## src/rtl/reg_file_onehot_if.sv

```systemverilog
// Bus bundle for reg_file_onehot.
// master: write controls (we, wr_sel, wd), link write (bl_en, link_data),
//         read addresses (ra1..ra3), pc_plus8, clr_err; receives rd1..rd3, sel_err.
// slave : the register file side of the same signals.
interface reg_file_onehot_if #(
    parameter int WIDTH = 32
);
    logic             we;
    logic [15:0]      wr_sel;
    logic [WIDTH-1:0] wd;
    logic             bl_en;
    logic [WIDTH-1:0] link_data;
    logic [3:0]       ra1, ra2, ra3;
    logic [WIDTH-1:0] pc_plus8;
    logic             clr_err;
    logic [WIDTH-1:0] rd1, rd2, rd3;
    logic             sel_err;

    modport master (
        output we, wr_sel, wd, bl_en, link_data, ra1, ra2, ra3, pc_plus8, clr_err,
        input  rd1, rd2, rd3, sel_err
    );

    modport slave (
        input  we, wr_sel, wd, bl_en, link_data, ra1, ra2, ra3, pc_plus8, clr_err,
        output rd1, rd2, rd3, sel_err
    );
endinterface

```

## src/rtl/reg_file_onehot.sv

```systemverilog
// Architectural register file R0-R14 with R15 reads returning pc_plus8.
// Write select is the one-hot output of the write-address decoder; malformed
// selects (zero or several bits) are dropped and latch a sticky sel_err.
// Ports: clk, reset (async, active-high), bus (reg_file_onehot_if.slave).

// One storage register.
module reg_cell #(
    parameter int WIDTH = 32
) (
    input  logic             clk,
    input  logic             reset,
    input  logic             en,
    input  logic [WIDTH-1:0] d,
    output logic [WIDTH-1:0] q
);
    always_ff @(posedge clk or posedge reset) begin
        if (reset)   q <= '0;
        else if (en) q <= d;
    end
endmodule

module reg_file_onehot #(
    parameter int WIDTH = 32
) (
    input logic               clk,
    input logic               reset,
    reg_file_onehot_if.slave  bus
);
    logic                   onehot_ok;
    logic                   wr_ok;
    logic [14:0]            en;
    logic [14:0][WIDTH-1:0] d;
    logic [14:0][WIDTH-1:0] regs;
    logic [15:0][WIDTH-1:0] view;
    logic                   sel_err_q;

    assign onehot_ok = ($countones(bus.wr_sel) == 1);
    assign wr_ok     = bus.we & onehot_ok;

    // wr_sel[15] has no register behind it, so a legal R15 write simply
    // falls away. R14 also takes the link write, which beats a normal write.
    always_comb begin
        en = '0;
        d  = '0;
        for (int n = 0; n < 14; n++) begin
            en[n] = wr_ok & bus.wr_sel[n];
            d[n]  = bus.wd;
        end
        en[14] = bus.bl_en | (wr_ok & bus.wr_sel[14]);
        d[14]  = bus.bl_en ? bus.link_data : bus.wd;
    end

    for (genvar g = 0; g < 15; g++) begin : g_reg
        reg_cell #(.WIDTH(WIDTH)) u_reg (
            .clk   (clk),
            .reset (reset),
            .en    (en[g]),
            .d     (d[g]),
            .q     (regs[g])
        );
    end

    // Slot 15 of the read view is the PC, so every 4-bit address is in range.
    assign view    = {bus.pc_plus8, regs};
    assign bus.rd1 = view[bus.ra1];
    assign bus.rd2 = view[bus.ra2];
    assign bus.rd3 = view[bus.ra3];

    // Setting wins over clearing in the same cycle.
    always_ff @(posedge clk or posedge reset) begin
        if (reset)                      sel_err_q <= 1'b0;
        else if (bus.we && !onehot_ok)  sel_err_q <= 1'b1;
        else if (bus.clr_err)           sel_err_q <= 1'b0;
    end

    assign bus.sel_err = sel_err_q;
endmodule

```

## src/flat_wrapper.sv

```systemverilog
// flat-port wrapper written by rule: the top's interface ports become plain ports
module reg_file_onehot_flat 
#(
    parameter int WIDTH = 32
)
  (clk, reset, bus_we, bus_wr_sel, bus_wd, bus_bl_en, bus_link_data, bus_ra1, bus_ra2, bus_ra3, bus_pc_plus8, bus_clr_err, bus_rd1, bus_rd2, bus_rd3, bus_sel_err);
  reg_file_onehot_if #(.WIDTH(WIDTH)) bus_i ();
  input logic clk;
  input logic reset;
  input wire logic [$bits(bus_i.we)-1:0] bus_we;
  input wire logic [$bits(bus_i.wr_sel)-1:0] bus_wr_sel;
  input wire logic [$bits(bus_i.wd)-1:0] bus_wd;
  input wire logic [$bits(bus_i.bl_en)-1:0] bus_bl_en;
  input wire logic [$bits(bus_i.link_data)-1:0] bus_link_data;
  input wire logic [$bits(bus_i.ra1)-1:0] bus_ra1;
  input wire logic [$bits(bus_i.ra2)-1:0] bus_ra2;
  input wire logic [$bits(bus_i.ra3)-1:0] bus_ra3;
  input wire logic [$bits(bus_i.pc_plus8)-1:0] bus_pc_plus8;
  input wire logic [$bits(bus_i.clr_err)-1:0] bus_clr_err;
  output wire logic [$bits(bus_i.rd1)-1:0] bus_rd1;
  output wire logic [$bits(bus_i.rd2)-1:0] bus_rd2;
  output wire logic [$bits(bus_i.rd3)-1:0] bus_rd3;
  output wire logic [$bits(bus_i.sel_err)-1:0] bus_sel_err;
  assign bus_i.we = bus_we;
  assign bus_i.wr_sel = bus_wr_sel;
  assign bus_i.wd = bus_wd;
  assign bus_i.bl_en = bus_bl_en;
  assign bus_i.link_data = bus_link_data;
  assign bus_i.ra1 = bus_ra1;
  assign bus_i.ra2 = bus_ra2;
  assign bus_i.ra3 = bus_ra3;
  assign bus_i.pc_plus8 = bus_pc_plus8;
  assign bus_i.clr_err = bus_clr_err;
  assign bus_rd1 = bus_i.rd1;
  assign bus_rd2 = bus_i.rd2;
  assign bus_rd3 = bus_i.rd3;
  assign bus_sel_err = bus_i.sel_err;
  reg_file_onehot #(.WIDTH(WIDTH)) u_core (.clk(clk), .reset(reset), .bus(bus_i));
endmodule
```

## config.mk

```make
export PLATFORM = ihp-sg13g2
export DESIGN_NAME = reg_file_onehot_flat
export DESIGN_NICKNAME = d
export VERILOG_FILES = /design/src/rtl/reg_file_onehot_if.sv /design/src/rtl/reg_file_onehot.sv /design/src/flat_wrapper.sv
export SDC_FILE = /design/constraint.sdc
export NUM_CORES = 1
export LEC_CHECK = 0
export ABC_AREA = 1
export BUFFER_PORTS_ARGS = -buffer_cell sg13g2_buf_2
export CAP_MARGIN = 25
export CORE_MARGIN = 20
export CORE_UTILIZATION = 55
export CTS_BUF_LIST = sg13g2_buf_16
export DETAILED_ROUTE_END_ITERATION = 6
export GPL_TIMING_DRIVEN = 0
export PLACE_DENSITY_LB_ADDON = 0.2
export SYNTH_ARGS = -nofsm -noshare
export SYNTH_HDL_FRONTEND = slang
export SYNTH_SLANG_ARGS = --single-unit
```

## constraint.sdc

```tcl
create_clock -name clk -period 9.8 [get_ports clk]
set_clock_uncertainty 0.2 [all_clocks]
set_input_delay 0.98 -clock clk [delete_from_list [all_inputs] [get_ports clk]]
set_output_delay 0.98 -clock clk [all_outputs]
set_load 0.03 [all_outputs]
```

==> qor.yml <==
synth_cells: 5169
finalCritPeriodShare_pct: 50.61
wirelength_mm: 328.2
clockRootBuffer: "buf_16"
tightest_slew_ns: 0.8104
p_sw_share_pct: 34.14
r2r_start: "u_core.g_reg[7].u_reg.q[23]$_DFFE_PP0P_"
fin_nets: 6117
grt_start_max_net_pins: 17
hold_buffers: 0
tap_cells: 0
hold_viol_final: 0
ant_nets: 0
grt.overflow.total: 0
r2r_setup_slack_ns: 8.91
io_pins: 226
io_buffers: 211
final_max_slew_viol_count: 0
max_stage_delay_ns: 0.47
core_mm2: 0.1177
final_core_util_pct: 64.09
cp_data_arrival_time_ns: 3.78
drt_iter0_drc: 9436
total_power_mw: 9.032
holdPathStages: 2
rsz0062_at_grt: "no"
grt_pass1_vias: 43090
syn2layout_area_growth_pct: 14.35
numCtsBuffers: 78
slew_headroom_pct: 67.68
synth_top_area_share_pct: 35.71
cp_top_family: "buffers and inverters"
cp_num_buf_inv: 7
synthTopCellsByArea: "dfrbpq_1, o21ai_1, nand2_1"
cts_setup_buffers: 0
r2r_cells: 3
core.rowCount: 90
critPathLaunchType: "input port"
finalSetupViolations: 0
grt_pass1_wl_mm: 424.5
fp.dieH_um: 386.4
synthDistinctLibCells: 27
hp-start: "u_core.g_reg[11].u_reg.q[30]$_DFFE_PP0P_"
htreeDepth: 4
hold_ws_ns: 0.08496
drive_gt1_share_pct: 12.07
syn-cell-area_mm2: 0.06598
clk_latency_ns: 0.47
placed_area_mm2: 0.07173
synthFlopType: "dfrbpq_1"
hp-class: "reg2reg"
pwr-share-clk_pct: 20.8
synth_fp_nets: 5298
crit_path_end_kind: "output pin"
die_area_mm2: 0.1493
cts.sinks: 481
min_to: "u_core.g_reg[11].u_reg.q[30]$_DFFE_PP0P_"
n_antenna_cell: 0
firstDrtPassIters: 7
drv_fanout: 1
setup_tns_ns: 0
ys_seq_area_share_pct: 35.71
fin_area_mm2: 0.07546
ys_seq_elements: 481
antenna_found_initial: 0
num_vias: 49190
synthMostInstantiatedCell: "nand2_1"
violations: "DRC, fanout limit"
worst_ep_required_time_ns: 8.62
yosysTopAreaCell: "dfrbpq_1"
ir_worst_vdd_mv: 4.554
timing.final.crit_period_ns: 4.960
cp_slowest_cell: "buf_1"
power_density_mw_per_mm2: 119.7
status: "finished, violations left"
synth_common_cells: "nand2_1, o21ai_1, nand3_1, buf_1, dfrbpq_1"
yosys_warnings: 1
die_x_um: 386.4
cts.path.max_buffers: 3
max_freq_mhz: 201.6
route.detailed.drc: 650
p_int_mw: 5.945
viasPerCell: 8.211
cts_resized: 0
n_fill_cell: 6336
track_usage_pct: 27.45
seq_power_share_pct: 46.9
p_leak_nw: 3100
power_switching_mw: 3.084
path_common_cell: "buf_1"
initial_utilization_pct: 56.04
avgSynthCellArea_um2: 12.77
gp_congestion: 0.8736
worstSetupPathType: "in2out"
hpwl_mm: 274.2
power_frac_comb_pct: 32.3
drv_cap: 0
cts_tree: "done"
r2r_end: "u_core.g_reg[7].u_reg.q[23]$_DFFE_PP0P_"
clk_pin_slew_worst_paths_ns: 0.03
path_cells: "buf_1 -> buf_1 -> buf_1 -> buf_1 -> buf_1 -> buf_1 -> o21ai_1 -> nand2_1 -> nand3_1 -> nand2_1 -> buf_2"
cp_max_fo: 8
wire_per_inst_um: 54.78
## worst register-to-register path: stages (launching register included)
cell      delay (ns)
dfrbpq_1        0.17
buf_1           0.24
nand2_2         0.09
o21ai_1         0.05
## routing by layer
layer | wire [um] | vias up | global-route usage [%]
Metal1 | - | 19140 | -
Metal2 | 94680 | 21170 | 46.73
Metal3 | 124600 | 6071 | 41.80
Metal4 | 70320 | 2817 | 14.90
Metal5 | 38580 | - | 7.464
## cells by family (layout without fill, tap and decap cells)
logic type | after synthesis | in the layout | synth area share (%)
flops | 481 | 481 | 35.71
xor+xnor | 17 | 17 | 0.3740
compound gates | 1537 | 1537 | 21.21
mux | 20 | 20 | 0.5500
simple gates | 2168 | 2168 | 27.72
buf+inv | 946 | 1768 | 14.43
## power by group through the flow
stage,Clock [mW],Sequential [mW],Combinational [mW]
after floorplan,0,4.10,1.76
after global placement,0,4.33,2.54
after detailed placement,0,4.21,2.74
after CTS,1.85,4.19,2.76
after global routing,1.92,4.25,3.01
final,1.88,4.23,2.92
## sequential cells by signal, indices dropped and copies added (netlist names)
| register | cells |
|---|---|
| u_core.g.u_reg.q | 480 |
| u_core.bus.sel_err | 1 |
## metrics by stage
step                      instances  setup slack (ns)
after floorplan                5169            0.3321
after global placement         5380            -3.098
after detailed placement       5908             5.234
after CTS                      5991             5.230
after global routing           5991             5.235
final                          5991             4.840
## layout by cell type, fill, tap and decap left out, types with 8 or more instances in the layout
master       n
nand2_1   1069
buf_1     1041
o21ai_1   1036
nand3_1    669
dfrbpq_1   481
a21oi_1    479
inv_1      322
nand2_2    311
buf_2      215
buf_16     153
and2_1      36
nand2b_1    35
buf_8       30
nor2_1      22
mux2_1      20
a22oi_1     18
nor3_1      12
xnor2_1     11
nand3b_1     8
## cell type report
class	count	area [um^2]	share of cell area, %
multi-input combinational	3742	32900	43.60
sequential	481	23560	31.23
buffer	623	7760	10.28
timing repair buffer	739	5746	7.615
clock buffer	82	3720	4.929
inverter	323	1762	2.335
clock inverter	1	5.443	0.007214
## how the worst max path moves through the flow
stage / start / endpoint / slack (ns) / cells after the start
3_3_place_gp: reset / u_core.bus.sel_err$_DFFE_PP0P_ / -3.10 / 2
2_1_floorplan: reset / u_core.bus.sel_err$_DFFE_PP0P_ / 0.33 / 1
3_5_place_dp: bus_ra3[2] / bus_rd3[9] / 5.23 / 11
4_1_cts: bus_ra3[2] / bus_rd3[9] / 5.23 / 11
6_report: bus_ra3[2] / bus_rd3[9] / 4.84 / 11
5_1_grt: bus_ra3[2] / bus_rd3[9] / 5.23 / 11
No activity file was read; power rests on OpenSTA's default activity.
